File: config.mk
export PLATFORM = ihp-sg13g2
export DESIGN_NAME = jtag_tap
export DESIGN_NICKNAME = d
export VERILOG_FILES = /design/src/rtl/jtag_pkg.sv /design/src/rtl/jtag_tap_fsm.sv /design/src/rtl/jtag_tap.sv
export SDC_FILE = /design/constraint.sdc
export NUM_CORES = 1
export LEC_CHECK = 0
export ABC_CLOCK_PERIOD_IN_PS = 1200
export BUFFER_PORTS_ARGS = -buffer_cell sg13g2_buf_2
export CORE_MARGIN = 30
export CORE_UTILIZATION = 59
export CTS_BUF_LIST = sg13g2_buf_8
export DETAILED_ROUTE_END_ITERATION = 8
export PLACE_DENSITY_LB_ADDON = 0.15
export SETUP_SLACK_MARGIN = 0.5
export SYNTH_ARGS = -nofsm -noshare
export SYNTH_HDL_FRONTEND = slang
export SYNTH_SLANG_ARGS = --single-unit
export TNS_END_PERCENT = 50
File: constraint.sdc
create_clock -name tck -period 1.2 [get_ports tck]
set_input_delay 0.24 -clock tck [delete_from_list [all_inputs] [get_ports tck]]
set_output_delay 0.24 -clock tck [all_outputs]
set_load 0.03 [all_outputs]
File: src/rtl/jtag_pkg.sv
// Shared TAP definitions: 4-bit state codes, default opcodes, IDCODE and IR capture pattern.
package jtag_pkg;

  localparam logic [3:0] TAP_TEST_LOGIC_RESET = 4'd0;
  localparam logic [3:0] TAP_RUN_TEST_IDLE    = 4'd1;
  localparam logic [3:0] TAP_SELECT_DR        = 4'd2;
  localparam logic [3:0] TAP_CAPTURE_DR       = 4'd3;
  localparam logic [3:0] TAP_SHIFT_DR         = 4'd4;
  localparam logic [3:0] TAP_EXIT1_DR         = 4'd5;
  localparam logic [3:0] TAP_PAUSE_DR         = 4'd6;
  localparam logic [3:0] TAP_EXIT2_DR         = 4'd7;
  localparam logic [3:0] TAP_UPDATE_DR        = 4'd8;
  localparam logic [3:0] TAP_SELECT_IR        = 4'd9;
  localparam logic [3:0] TAP_CAPTURE_IR       = 4'd10;
  localparam logic [3:0] TAP_SHIFT_IR         = 4'd11;
  localparam logic [3:0] TAP_EXIT1_IR         = 4'd12;
  localparam logic [3:0] TAP_PAUSE_IR         = 4'd13;
  localparam logic [3:0] TAP_EXIT2_IR         = 4'd14;
  localparam logic [3:0] TAP_UPDATE_IR        = 4'd15;

  localparam logic [3:0]  JTAG_IR_IDCODE  = 4'b1110;
  localparam logic [3:0]  JTAG_IR_USER    = 4'b1010;
  localparam logic [31:0] JTAG_IDCODE     = 32'h000FAF01;
  localparam logic [1:0]  JTAG_IR_CAPTURE = 2'b01;

endpackage

File: src/rtl/jtag_tap_fsm.sv
// 16-state TAP controller: state register plus TMS-driven next-state logic on tck rise.
// Latency: state follows tms one tck rise later; no backpressure (tck-paced).
module jtag_tap_fsm
  import jtag_pkg::*;
(
  input  logic       tck,
  input  logic       trst_n,
  input  logic       tms,
  output logic [3:0] state
);

  logic [3:0] r_state;
  logic [3:0] w_next;

  always_ff @(posedge tck or negedge trst_n) begin
    if (!trst_n) r_state <= TAP_TEST_LOGIC_RESET;
    else         r_state <= w_next;
  end

  always_comb begin
    w_next = r_state;
    case (r_state)
      TAP_TEST_LOGIC_RESET: w_next = tms ? TAP_TEST_LOGIC_RESET : TAP_RUN_TEST_IDLE;
      TAP_RUN_TEST_IDLE:    w_next = tms ? TAP_SELECT_DR        : TAP_RUN_TEST_IDLE;
      TAP_SELECT_DR:        w_next = tms ? TAP_SELECT_IR        : TAP_CAPTURE_DR;
      TAP_CAPTURE_DR:       w_next = tms ? TAP_EXIT1_DR         : TAP_SHIFT_DR;
      TAP_SHIFT_DR:         w_next = tms ? TAP_EXIT1_DR         : TAP_SHIFT_DR;
      TAP_EXIT1_DR:         w_next = tms ? TAP_UPDATE_DR        : TAP_PAUSE_DR;
      TAP_PAUSE_DR:         w_next = tms ? TAP_EXIT2_DR         : TAP_PAUSE_DR;
      TAP_EXIT2_DR:         w_next = tms ? TAP_UPDATE_DR        : TAP_SHIFT_DR;
      TAP_UPDATE_DR:        w_next = tms ? TAP_SELECT_DR        : TAP_RUN_TEST_IDLE;
      TAP_SELECT_IR:        w_next = tms ? TAP_TEST_LOGIC_RESET : TAP_CAPTURE_IR;
      TAP_CAPTURE_IR:       w_next = tms ? TAP_EXIT1_IR         : TAP_SHIFT_IR;
      TAP_SHIFT_IR:         w_next = tms ? TAP_EXIT1_IR         : TAP_SHIFT_IR;
      TAP_EXIT1_IR:         w_next = tms ? TAP_UPDATE_IR        : TAP_PAUSE_IR;
      TAP_PAUSE_IR:         w_next = tms ? TAP_EXIT2_IR         : TAP_PAUSE_IR;
      TAP_EXIT2_IR:         w_next = tms ? TAP_UPDATE_IR        : TAP_SHIFT_IR;
      TAP_UPDATE_IR:        w_next = tms ? TAP_SELECT_DR        : TAP_RUN_TEST_IDLE;
      default:              w_next = TAP_TEST_LOGIC_RESET;
    endcase
  end

  assign state = r_state;

endmodule

File: src/rtl/jtag_tap.sv
// TAP datapath: IR, IDCODE/BYPASS/user DRs shifted LSB-first, tdo launched on tck fall.
// Latency: user_dr/ir update on the rise leaving Update; tdo half a tck after the shift edge.
module jtag_tap
  import jtag_pkg::*;
#(
  parameter int unsigned          IR_WIDTH     = 4,
  parameter logic [31:0]          IDCODE_VALUE = JTAG_IDCODE,
  parameter logic [IR_WIDTH-1:0]  IR_IDCODE    = IR_WIDTH'(JTAG_IR_IDCODE),
  parameter logic [IR_WIDTH-1:0]  IR_USER      = IR_WIDTH'(JTAG_IR_USER),
  parameter int unsigned          USER_WIDTH   = 8
)(
  input  logic                  tck,
  input  logic                  trst_n,
  input  logic                  tms,
  input  logic                  tdi,
  output logic                  tdo,
  output logic                  tdo_en,
  input  logic [USER_WIDTH-1:0] user_capture,
  output logic [USER_WIDTH-1:0] user_dr,
  output logic                  user_update,
  output logic [IR_WIDTH-1:0]   ir,
  output logic [3:0]            state
);

  logic [3:0]            w_state;
  logic [IR_WIDTH-1:0]   r_ir;
  logic [IR_WIDTH-1:0]   r_ir_sr;
  logic [31:0]           r_idcode_sr;
  logic [USER_WIDTH-1:0] r_user_sr;
  logic [USER_WIDTH-1:0] w_user_shift;
  logic                  r_bypass;
  logic [USER_WIDTH-1:0] r_user_dr;
  logic                  r_user_update;
  logic                  r_tdo;
  logic                  r_tdo_en;
  logic                  w_sel_idcode;
  logic                  w_sel_user;
  logic                  w_dr_lsb;

  jtag_tap_fsm u_fsm (
    .tck    (tck),
    .trst_n (trst_n),
    .tms    (tms),
    .state  (w_state)
  );

  // IDCODE wins if both opcodes are configured identically; everything else is BYPASS.
  assign w_sel_idcode = (r_ir == IR_IDCODE);
  assign w_sel_user   = (r_ir == IR_USER) && !w_sel_idcode;
  assign w_dr_lsb     = w_sel_idcode ? r_idcode_sr[0] :
                        w_sel_user   ? r_user_sr[0]   : r_bypass;

  generate
    if (USER_WIDTH > 1) begin : g_user_wide
      assign w_user_shift = {tdi, r_user_sr[USER_WIDTH-1:1]};
    end else begin : g_user_bit
      assign w_user_shift = tdi;
    end
  endgenerate

  always_ff @(posedge tck or negedge trst_n) begin
    if (!trst_n) begin
      r_ir    <= IR_IDCODE;
      r_ir_sr <= '0;
    end else begin
      case (w_state)
        TAP_TEST_LOGIC_RESET: r_ir    <= IR_IDCODE;
        TAP_CAPTURE_IR:       r_ir_sr <= IR_WIDTH'(JTAG_IR_CAPTURE);
        TAP_SHIFT_IR:         r_ir_sr <= {tdi, r_ir_sr[IR_WIDTH-1:1]};
        TAP_UPDATE_IR:        r_ir    <= r_ir_sr;
        default:              ;
      endcase
    end
  end

  always_ff @(posedge tck or negedge trst_n) begin
    if (!trst_n) begin
      r_idcode_sr <= '0;
      r_user_sr   <= '0;
      r_bypass    <= 1'b0;
    end else if (w_state == TAP_CAPTURE_DR) begin
      if (w_sel_idcode) r_idcode_sr <= IDCODE_VALUE;
      if (w_sel_user)   r_user_sr   <= user_capture;
      if (!w_sel_idcode && !w_sel_user) r_bypass <= 1'b0;
    end else if (w_state == TAP_SHIFT_DR) begin
      if (w_sel_idcode) r_idcode_sr <= {tdi, r_idcode_sr[31:1]};
      if (w_sel_user)   r_user_sr   <= w_user_shift;
      if (!w_sel_idcode && !w_sel_user) r_bypass <= tdi;
    end
  end

  always_ff @(posedge tck or negedge trst_n) begin
    if (!trst_n) begin
      r_user_dr     <= '0;
      r_user_update <= 1'b0;
    end else begin
      r_user_update <= (w_state == TAP_UPDATE_DR) && w_sel_user;
      if ((w_state == TAP_UPDATE_DR) && w_sel_user) r_user_dr <= r_user_sr;
    end
  end

  // Launch on the falling edge so the far end samples a stable bit on the next rise.
  always_ff @(negedge tck or negedge trst_n) begin
    if (!trst_n) begin
      r_tdo    <= 1'b0;
      r_tdo_en <= 1'b0;
    end else if (w_state == TAP_SHIFT_IR) begin
      r_tdo    <= r_ir_sr[0];
      r_tdo_en <= 1'b1;
    end else if (w_state == TAP_SHIFT_DR) begin
      r_tdo    <= w_dr_lsb;
      r_tdo_en <= 1'b1;
    end else begin
      r_tdo    <= 1'b0;
      r_tdo_en <= 1'b0;
    end
  end

  assign tdo         = r_tdo;
  assign tdo_en      = r_tdo_en;
  assign user_dr     = r_user_dr;
  assign user_update = r_user_update;
  assign ir          = r_ir;
  assign state       = w_state;

endmodule

==> results of run 1 <==
[repair_timing]
| item | 4_1_cts | 5_1_grt |
|---|---|---|
| setup endpoints to repair | 124 | 85 |
| setup buffers | 17 | 2 |
| resized for setup | 137 | 21 |
| endpoints found under the hold margin | 0 | 0 |
| pin swaps | 19 | 20 |
[cell families after synthesis]
kind of cell	Yosys count
XOR/XNOR	1
flip-flops	64
buffers and inverters	26
AND/OR/NAND/NOR	64
AO/OA/AOI/OAI	34
multiplexers	58
[power groups by stage]
stage	combinational (mW)	sequential, mW	clock (mW)
floorplan	1.91	4.18	0.00989
global placement	2.46	4.11	0.00989
detailed placement	2.50	4.13	0.00989
CTS	3.80	4.14	1.72
global route	4.43	4.23	1.84
finish	4.21	4.19	1.73
[synthesized netlist by cell type (2+ instances only)]
master    number
and2_1        22
o21ai_1       10
a22oi_1        3
mux2_1        58
buf_2          2
buf_1          6
nand2_1       13
dfrbpq_1      64
nor2_1         3
a21oi_1       13
inv_1         11
nand2b_1      12
buf_16         3
nor2b_1        4
a221oi_1       6
nand3_1        3
buf_8          2
nor3_1         2
[area by class of cell]
cell class,count,area (um^2)
clock inverters,17,92.5
clock buffers,17,401
fillers,241,1270
multi-input cells,157,2080
inverters,11,99.8
repair buffers,99,1920
flip-flops and latches,64,3160
[final timing paths]
kind / start / to / slack [ns] / depth (start not counted)
max in group asynchronous: trst_n / tdo_en / 0.44 / 1
worst min register to register: r_idcode_sr[8] / r_idcode_sr[8] / 0.31 / 1
worst max-delay path: tdo_en / tdo_en / -0.17 / 1
min in group asynchronous: trst_n / r_idcode_sr[18] / 0.30 / 2
worst min-delay path: tdi / r_ir_sr[3] / 0.24 / 3
worst max register to register: u_fsm.state[3] / tdo / -0.11 / 4
[registers in the layout (all words and copies together), names as in the netlist]
register     count
r_idcode_sr     32
r_user_sr        8
user_dr          8
ir               4
r_ir_sr          4
u_fsm.state      4
r_bypass         1
tdo              1
tdo_en           1
user_update      1
[routing by layer]
| metal | up-vias | track usage, % | share of wire [%] | wire length [um] |
|---|---|---|---|---|
| Metal5 | - | 0 | 0.43 | 49 |
| Metal4 | 6 | 0.0748 | 6.6 | 750 |
| Metal3 | 111 | 8.68 | 38 | 4320 |
| Metal2 | 1093 | 17.2 | 55 | 6170 |
| Metal1 | 1131 | - | - | - |
[stage by stage]
step	hold WS, ns	power [mW]	instance area [um^2]	cells	setup TNS, ns
floorplan	0.272	6.10	5470	247	-0.325
global placement	0.287	6.58	5980	313	-0.0496
detailed placement	0.298	6.64	5980	313	-0.136
CTS	0.242	9.66	7570	363	-0.446
global route	0.239	10.5	7760	365	-2.25
finish	0.240	10.1	7760	365	-0.590
==> impl_metrics.py, run 1 <==
metrics = {
    "placement": {
        "io_buffers": 30,
        "dp_hpwl_um": 6150,
        "finalWeightedCongestion": 0.471,
        "dpl_worst_slack_ns": -0.0789,
    },
    "drt": {
        "wl_per_cell_um": 30.9,
        "detail-route-antenna-nets": 0,
        "drc": 0,
        "firstDrtPassIters": 4,
        "routed_wl_um": 11300,
        "drt-initial-drc-count": 208,
        "vias": 2341,
        "via_per_inst": 6.41,
    },
    "clock_network": {
        "cts_buffers": 17,
        "clockBufferDepth": 2,
        "cts.sinks": 64,
        "insertion_delay_ns": 0.25,
        "clk_pin_slew_worst_paths_ns": 0.03,
        "htreeDepth": 4,
        "cts_tree": "done",
        "cts_root_buf": "buf_8",
        "hold_buffers": 0,
    },
    "synthesis": {
        "syn-cell-area_um2": 5450,
        "synth_top_area_share_pct": 57.5,
        "synthMuxAreaShare_pct": 19.3,
        "yosys.area.top_type": "dfrbpq_1",
        "synth_comb_area_leader": "multiplexers",
        "synth-seq-cells": 64,
        "synth-warning-count": 1,
        "syn_avg_cell_area_um2": 22.1,
        "ys_seq_area_share_pct": 57.5,
        "synthSimpleGateAreaFrac_pct": 10.3,
        "synth_compound_area_share_pct": 6.52,
        "syn_nets": 259,
        "syn_inst": 247,
        "synth_area_leaders": "dfrbpq_1 58%, mux2_1 19%, and2_1 3.7%",
        "synth-xor-area-share_pct": 0.266,
        "yosysUniqueCellTypes": 28,
        "synth_ff_type": "dfrbpq_1",
    },
    "cells_and_area": {
        "n_antenna_cell": 0,
        "syn_to_final_growth_pct": 42.3,
        "final_cell_mix": "58 x mux2_1, 49 x dfrbpq_1, 48 x buf_8",
        "final_layout_size_suffix_gt1_share_pct": 38.9,
        "final_common_cell": "mux2_1",
        "final_core_util_pct": 85.9,
        "nets": 364,
    },
    "floorplan": {
        "fp-row-count": 25,
        "ios": 31,
        "dieWidth_um": 156,
        "dieArea_um2": 24400,
        "n_tap_cell": 0,
        "start_util_pct": 60.4,
        "die_h_um": 156,
        "core_um2": 9030,
    },
    "critical_path": {
        "cpMaxStageDelayCell": "dfrbpq_2",
        "crit_chain": "buf_8",
        "crit_family": "flip-flops",
        "cpPeakStageDelay_ns": 0.19,
        "start_kind": "flip-flop",
        "worstPathMaxFanout": 1,
        "cp.required_ns": 0.96,
        "arrival_ns": 1.13,
        "critPathCaptureType": "output pin",
        "worst-path-buf-inv": 1,
        "path_class": "flip-flop to output pin",
    },
    "global_route": {
        "grt_pass1_vias": 2349,
        "grt_max_degree": 17,
        "grt_pass1_wl_um": 16500,
        "grt_overflow": 0,
        "grt_util_all_layers_pct": 6.25,
        "antenna_found_initial": 0,
    },
    "run_status": {
        "run_status": "finished, violations left",
        "violations": "fanout limit, setup timing",
    },
    "timing": {
        "rsz0062_at_grt": "true",
        "setup_violations": 16,
        "final_hold_viol_count": 0,
        "drv_fanout": 1,
        "finClkSkew_ns": 0.0318,
        "worst_pin_slew_ns": 0.208,
        "slew_violations": 0,
        "slew_headroom_pct": 91.7,
        "fin_ws_ns": -0.166,
    },
    "run": {
        "cap_violations": 0,
    },
    "power": {
        "switching_power_mw": 2.54,
        "p_clk_share_pct": 17.1,
        "p_sw_share_pct": 25.0,
        "peakVddDrop_v": 0.0126,
        "power_density_nw_per_um2": 1310,
        "comb_power_share_pct": 41.5,
        "seq_power_share_pct": 41.3,
        "internal_power_mw": 7.59,
        "p_leak_nw": 179,
    },
    "min_path": {
        "holdCritPathClass": "primary input to flip-flop",
    },
}
Power figures use the tool's default switching activity.
==> inputs of run 2 (changes only) <==
--- a/config.mk
+++ b/config.mk
@@ -5,10 +5,10 @@
 export SDC_FILE = /design/constraint.sdc
 export NUM_CORES = 1
 export LEC_CHECK = 0
-export ABC_CLOCK_PERIOD_IN_PS = 1200
+export ABC_CLOCK_PERIOD_IN_PS = 1250
 export BUFFER_PORTS_ARGS = -buffer_cell sg13g2_buf_2
 export CORE_MARGIN = 30
-export CORE_UTILIZATION = 59
+export CORE_UTILIZATION = 54
 export CTS_BUF_LIST = sg13g2_buf_8
 export DETAILED_ROUTE_END_ITERATION = 8
 export PLACE_DENSITY_LB_ADDON = 0.15
==> constraint.sdc (replaced) <==
create_clock -name tck -period 1.25 [get_ports tck]
set_input_delay 0.25 -clock tck [delete_from_list [all_inputs] [get_ports tck]]
set_output_delay 0.25 -clock tck [all_outputs]
set_load 0.03 [all_outputs]
==> impl_metrics.py, run 2 (synthesis results as in run 1) <==
metrics = {
    "placement": {
        "finalWeightedCongestion": 0.486,
        "io_buffers": 30,
        "placedCellCount": 309,
        "dp_hpwl_um": 6030,
    },
    "critical_path": {
        "ff2ff_path_depth": 3,
        "cp.required_ns": 1.00,
        "start_kind": "flip-flop",
        "r2r_end": "tdo",
        "crit_chain": "buf_8",
        "cpPeakStageDelay_ns": 0.19,
        "worst-path-buf-inv": 1,
        "arrival_ns": 1.15,
        "r2r_setup_slack_ns": -0.10,
        "crit_family": "flip-flops",
        "path_class": "flip-flop to output pin",
        "critPathCaptureType": "output pin",
        "rr_startpoint": "u_fsm.state[0]",
        "worstPathMaxFanout": 1,
        "cpMaxStageDelayCell": "dfrbpq_1",
    },
    "power": {
        "p_clk_share_pct": 17.9,
        "p_sw_share_pct": 23.9,
        "p_leak_nw": 234,
        "comb_power_share_pct": 38.1,
        "switching_power_mw": 2.17,
        "peakVddDrop_v": 0.0147,
        "power_density_nw_per_um2": 1210,
        "power.total_mw": 9.07,
        "seq_power_share_pct": 44.0,
        "internal_power_mw": 6.90,
    },
    "timing": {
        "setup_violations": 24,
        "slew_violations": 0,
        "finClkSkew_ns": 0.0354,
        "drv_fanout": 1,
        "worst_pin_slew_ns": 0.220,
        "holdWs_ns": 0.254,
        "slew_headroom_pct": 91.2,
        "fin_ws_ns": -0.152,
        "final_hold_viol_count": 0,
        "rsz0062_at_grt": "true",
    },
    "floorplan": {
        "dieArea_um2": 25800,
        "start_util_pct": 55.6,
        "ios": 31,
        "die_h_um": 160,
        "core_um2": 9810,
        "fp-row-count": 26,
        "n_tap_cell": 0,
        "dieWidth_um": 160,
    },
    "clock_network": {
        "insertion_delay_ns": 0.26,
        "cts_root_buf": "buf_8",
        "cts_tree": "done",
        "clk_pin_slew_worst_paths_ns": 0.03,
        "hold_buffers": 0,
        "cts.sinks": 64,
        "cts_buffers": 17,
        "clockBufferDepth": 2,
        "htreeDepth": 4,
    },
    "cells_and_area": {
        "nets": 352,
        "n_antenna_cell": 0,
        "syn_to_final_growth_pct": 37.0,
        "final_cell_mix": "58 x mux2_1, 47 x buf_8, 47 x dfrbpq_1",
        "largest_register_ffs": 32,
        "final_core_util_pct": 76.1,
        "largest_register": "r_idcode_sr",
        "fin_cells": 353,
        "final_common_cell": "mux2_1",
        "final_layout_size_suffix_gt1_share_pct": 37.4,
    },
    "drt": {
        "drc": 0,
        "vias": 2110,
        "detail-route-antenna-nets": 0,
        "drt-initial-drc-count": 116,
        "via_per_inst": 5.98,
        "wl_per_cell_um": 25.9,
        "firstDrtPassIters": 4,
        "routed_wl_um": 9140,
    },
    "global_route": {
        "antenna_found_initial": 0,
        "grt_util_all_layers_pct": 4.89,
        "grt_pass1_vias": 2196,
        "grt_pass1_wl_um": 14100,
        "grt_overflow": 0,
        "grt_max_degree": 17,
    },
    "run": {
        "cap_violations": 0,
    },
    "run_status": {
        "violations": "fanout limit, setup timing",
        "run_status": "finished, violations left",
    },
    "min_path": {
        "hold_path.startpoint": "tdi",
        "hold_depth": 3,
        "holdCritPathClass": "primary input to flip-flop",
        "worstHoldEndpoint": "r_ir_sr[3]",
    },
}
==> run 2: worst max-delay path by stage <==
stage / from / to / cells after the start
finish: tdo_en / tdo_en / 1
CTS: tdo / tdo / 1
floorplan: u_fsm.state[3] / tdo / 5
detailed placement: u_fsm.state[3] / tdo / 4
global placement: u_fsm.state[3] / tdo / 4
global route: tdo_en / tdo_en / 1
==> run 2: repair_timing <==
item | 4_1_cts | 5_1_grt
setup buffers | 9 | 2
resized for setup | 141 | 20
pin swaps | 25 | 22
setup endpoints to repair | 107 | 85
==> run 2: metrics by stage <==
step / instance area, um^2 / setup TNS (ns) / worst slack [ns]
2_1_floorplan: 5470 / -0.275 / -0.194
3_3_place_gp: 5840 / -0.0126 / -0.0126
3_5_place_dp: 5840 / -0.0270 / -0.0270
4_1_cts: 7300 / -0.325 / -0.162
5_1_grt: 7470 / -1.94 / -0.195
6_report: 7470 / -0.610 / -0.152
==> run 2: power by group through the flow <==
| stage | Clock, mW | Combinational, mW | Sequential (mW) |
|---|---|---|---|
| 2_1_floorplan | 0.00949 | 1.83 | 4.01 |
| 3_3_place_gp | 0.00949 | 2.13 | 3.94 |
| 3_5_place_dp | 0.00949 | 2.17 | 3.95 |
| 4_1_cts | 1.65 | 3.19 | 3.97 |
| 5_1_grt | 1.73 | 3.66 | 4.04 |
| 6_report | 1.63 | 3.45 | 3.99 |
==> run 2: cell type report <==
| type | instances | area [um^2] |
|---|---|---|
| clock buffers | 17 | 401 |
| clock inverters | 17 | 92.5 |
| fillers | 349 | 2340 |
| inverters | 11 | 105 |
| multi-input cells | 157 | 2080 |
| flip-flops and latches | 64 | 3170 |
| repair buffers | 87 | 1620 |
==> run 2: per-layer routing <==
metal | GRT usage [%] | wire [um] | part of all wire [%] | vias to the layer above
Metal1 | - | - | - | 1114
Metal2 | 12.6 | 5080 | 56 | 947
Metal3 | 7.49 | 3770 | 41 | 49
Metal4 | 0 | 297 | 3.2 | 0
Metal5 | 0 | 0 | 0 | -
==> inputs of run 3 (changes only) <==
--- a/config.mk
+++ b/config.mk
@@ -7,8 +7,10 @@
 export LEC_CHECK = 0
 export ABC_CLOCK_PERIOD_IN_PS = 1250
 export BUFFER_PORTS_ARGS = -buffer_cell sg13g2_buf_2
+export CELL_PAD_IN_SITES_DETAIL_PLACEMENT = 1
+export CELL_PAD_IN_SITES_GLOBAL_PLACEMENT = 2
 export CORE_MARGIN = 30
-export CORE_UTILIZATION = 54
+export CORE_UTILIZATION = 39
 export CTS_BUF_LIST = sg13g2_buf_8
 export DETAILED_ROUTE_END_ITERATION = 8
 export PLACE_DENSITY_LB_ADDON = 0.15
==> impl_metrics.py, run 3 (synthesis results as in run 1) <==
metrics = {
    "power": {
        "power_density_nw_per_um2": 1210,
        "comb_power_share_pct": 39.2,
        "switching_power_mw": 2.23,
        "internal_power_mw": 7.04,
        "seq_power_share_pct": 43.0,
        "p_clk_share_pct": 17.8,
        "p_leak_nw": 430,
        "peakVddDrop_v": 0.0247,
        "p_sw_share_pct": 24.1,
    },
    "clock_network": {
        "htreeDepth": 4,
        "cts_tree": "done",
        "insertion_delay_ns": 0.25,
        "cts_buffers": 17,
        "clockBufferDepth": 2,
        "cts_root_buf": "buf_8",
        "clk_pin_slew_worst_paths_ns": 0.03,
        "cts.sinks": 64,
        "hold_buffers": 0,
    },
    "drt": {
        "detail-route-antenna-nets": 0,
        "wl_per_cell_um": 27.7,
        "drc": 0,
        "drt-initial-drc-count": 59,
        "firstDrtPassIters": 4,
        "via_per_inst": 5.94,
        "routed_wl_um": 10100,
        "vias": 2158,
    },
    "critical_path": {
        "rr_startpoint": "u_fsm.state[3]",
        "crit_chain": "buf_8",
        "start_kind": "flip-flop",
        "crit_family": "flip-flops",
        "worstPathMaxFanout": 1,
        "cpMaxStageDelayCell": "dfrbpq_2",
        "r2r_setup_slack_ns": -0.11,
        "cp.required_ns": 1.00,
        "ff2ff_path_depth": 4,
        "worst-path-buf-inv": 1,
        "cpPeakStageDelay_ns": 0.19,
        "r2r_end": "tdo",
        "arrival_ns": 1.15,
        "critPathCaptureType": "output pin",
        "path_class": "flip-flop to output pin",
    },
    "cells_and_area": {
        "n_antenna_cell": 0,
        "final_layout_size_suffix_gt1_share_pct": 36.9,
        "final_cell_mix": "58 x mux2_1, 48 x dfrbpq_1, 46 x buf_8",
        "final_area_um2": 7650,
        "fillers": 812,
        "largest_register_ffs": 32,
        "final_common_cell": "mux2_1",
        "nets": 362,
        "multi_input_area_um2": 2080,
        "largest_register": "r_idcode_sr",
        "syn_to_final_growth_pct": 40.4,
        "seqCellArea_um2": 3160,
    },
    "timing": {
        "drv_fanout": 1,
        "fin_tns_setup_ns": -0.451,
        "setup_violations": 4,
        "slew_headroom_pct": 91.0,
        "worst_pin_slew_ns": 0.226,
        "final_hold_viol_count": 0,
        "finClkSkew_ns": 0.0308,
        "fin_ws_ns": -0.152,
        "slew_violations": 0,
        "rsz0062_at_grt": "true",
    },
    "global_route": {
        "antenna_found_initial": 0,
        "grt_util_all_layers_pct": 4.34,
        "grt_overflow": 0,
        "grt_pass1_wl_um": 15600,
        "grt_pass1_vias": 2396,
        "grt_max_degree": 17,
    },
    "run_status": {
        "run_status": "finished, violations left",
        "violations": "fanout limit, setup timing",
    },
    "placement": {
        "io_buffers": 30,
        "finalWeightedCongestion": 0.494,
        "dp_hpwl_um": 6880,
        "post_dp_cell_area_um2": 5930,
    },
    "min_path": {
        "hold_depth": 3,
        "hold_path.startpoint": "tdi",
        "worstHoldEndpoint": "r_ir_sr[3]",
        "holdCritPathClass": "primary input to flip-flop",
    },
    "floorplan": {
        "dieArea_um2": 31800,
        "n_tap_cell": 0,
        "ios": 31,
        "core_um2": 13800,
        "start_util_pct": 39.6,
        "fp-row-count": 31,
        "dieWidth_um": 178,
        "die_h_um": 178,
    },
    "run": {
        "cap_violations": 0,
    },
}
[run 3: how the worst max path moves through the flow]
stage                     depth (start not counted)         endpoint      startpoint
final                                             1              tdo             tdo
after global routing                              1              tdo             tdo
after CTS                                         1           tdo_en          tdo_en
after detailed placement                          4              tdo  u_fsm.state[3]
after global placement                            5  r_idcode_sr[22]  u_fsm.state[0]
after floorplan                                   5              tdo  u_fsm.state[3]
[run 3: per-layer routing]
metal	global-route usage, %	up-vias	wire length [um]
Metal1	-	1131	-
Metal2	10.4	1007	5420
Metal3	7.29	20	4550
Metal4	0	0	99
Metal5	0	-	0
[run 3: what timing repair did]
item                                   CTS  global route
setup endpoints to repair              107            91
resized for setup                      133            21
setup buffers                           13             2
endpoints found under the hold margin    0             0
pin swaps                               18            22
[run 3: area by class of cell]
| cell class | count | share of cell area [%] |
|---|---|---|
| clock buffer | 17 | 5.24 |
| clock inverter | 17 | 1.21 |
| inverter | 11 | 1.35 |
| multi-input combinational | 157 | 27.1 |
| sequential | 64 | 41.3 |
| timing repair buffer | 97 | 23.7 |
[run 3: through the flow]
| step | std cells | setup WS (ns) | hold slack (ns) | power [mW] | utilization [%] |
|---|---|---|---|---|---|
| 5_1_grt | 363 | -0.194 | 0.258 | 9.68 | 55.5 |
| 3_3_place_gp | 315 | -0.0198 | 0.293 | 6.24 | 43.0 |
| 6_report | 363 | -0.152 | 0.255 | 9.27 | 55.5 |
| 2_1_floorplan | 247 | -0.194 | 0.272 | 5.85 | - |
| 3_5_place_dp | 315 | -0.0314 | 0.297 | 6.27 | 43.0 |
| 4_1_cts | 361 | -0.162 | 0.231 | 9.09 | 54.2 |
[run 3: power groups by stage]
stage | sequential [mW] | clock (mW) | combinational [mW]
2_1_floorplan | 4.01 | 0.00949 | 1.83
3_3_place_gp | 3.94 | 0.00949 | 2.28
3_5_place_dp | 3.96 | 0.00949 | 2.30
4_1_cts | 3.97 | 1.69 | 3.43
5_1_grt | 4.04 | 1.77 | 3.88
6_report | 3.99 | 1.65 | 3.63
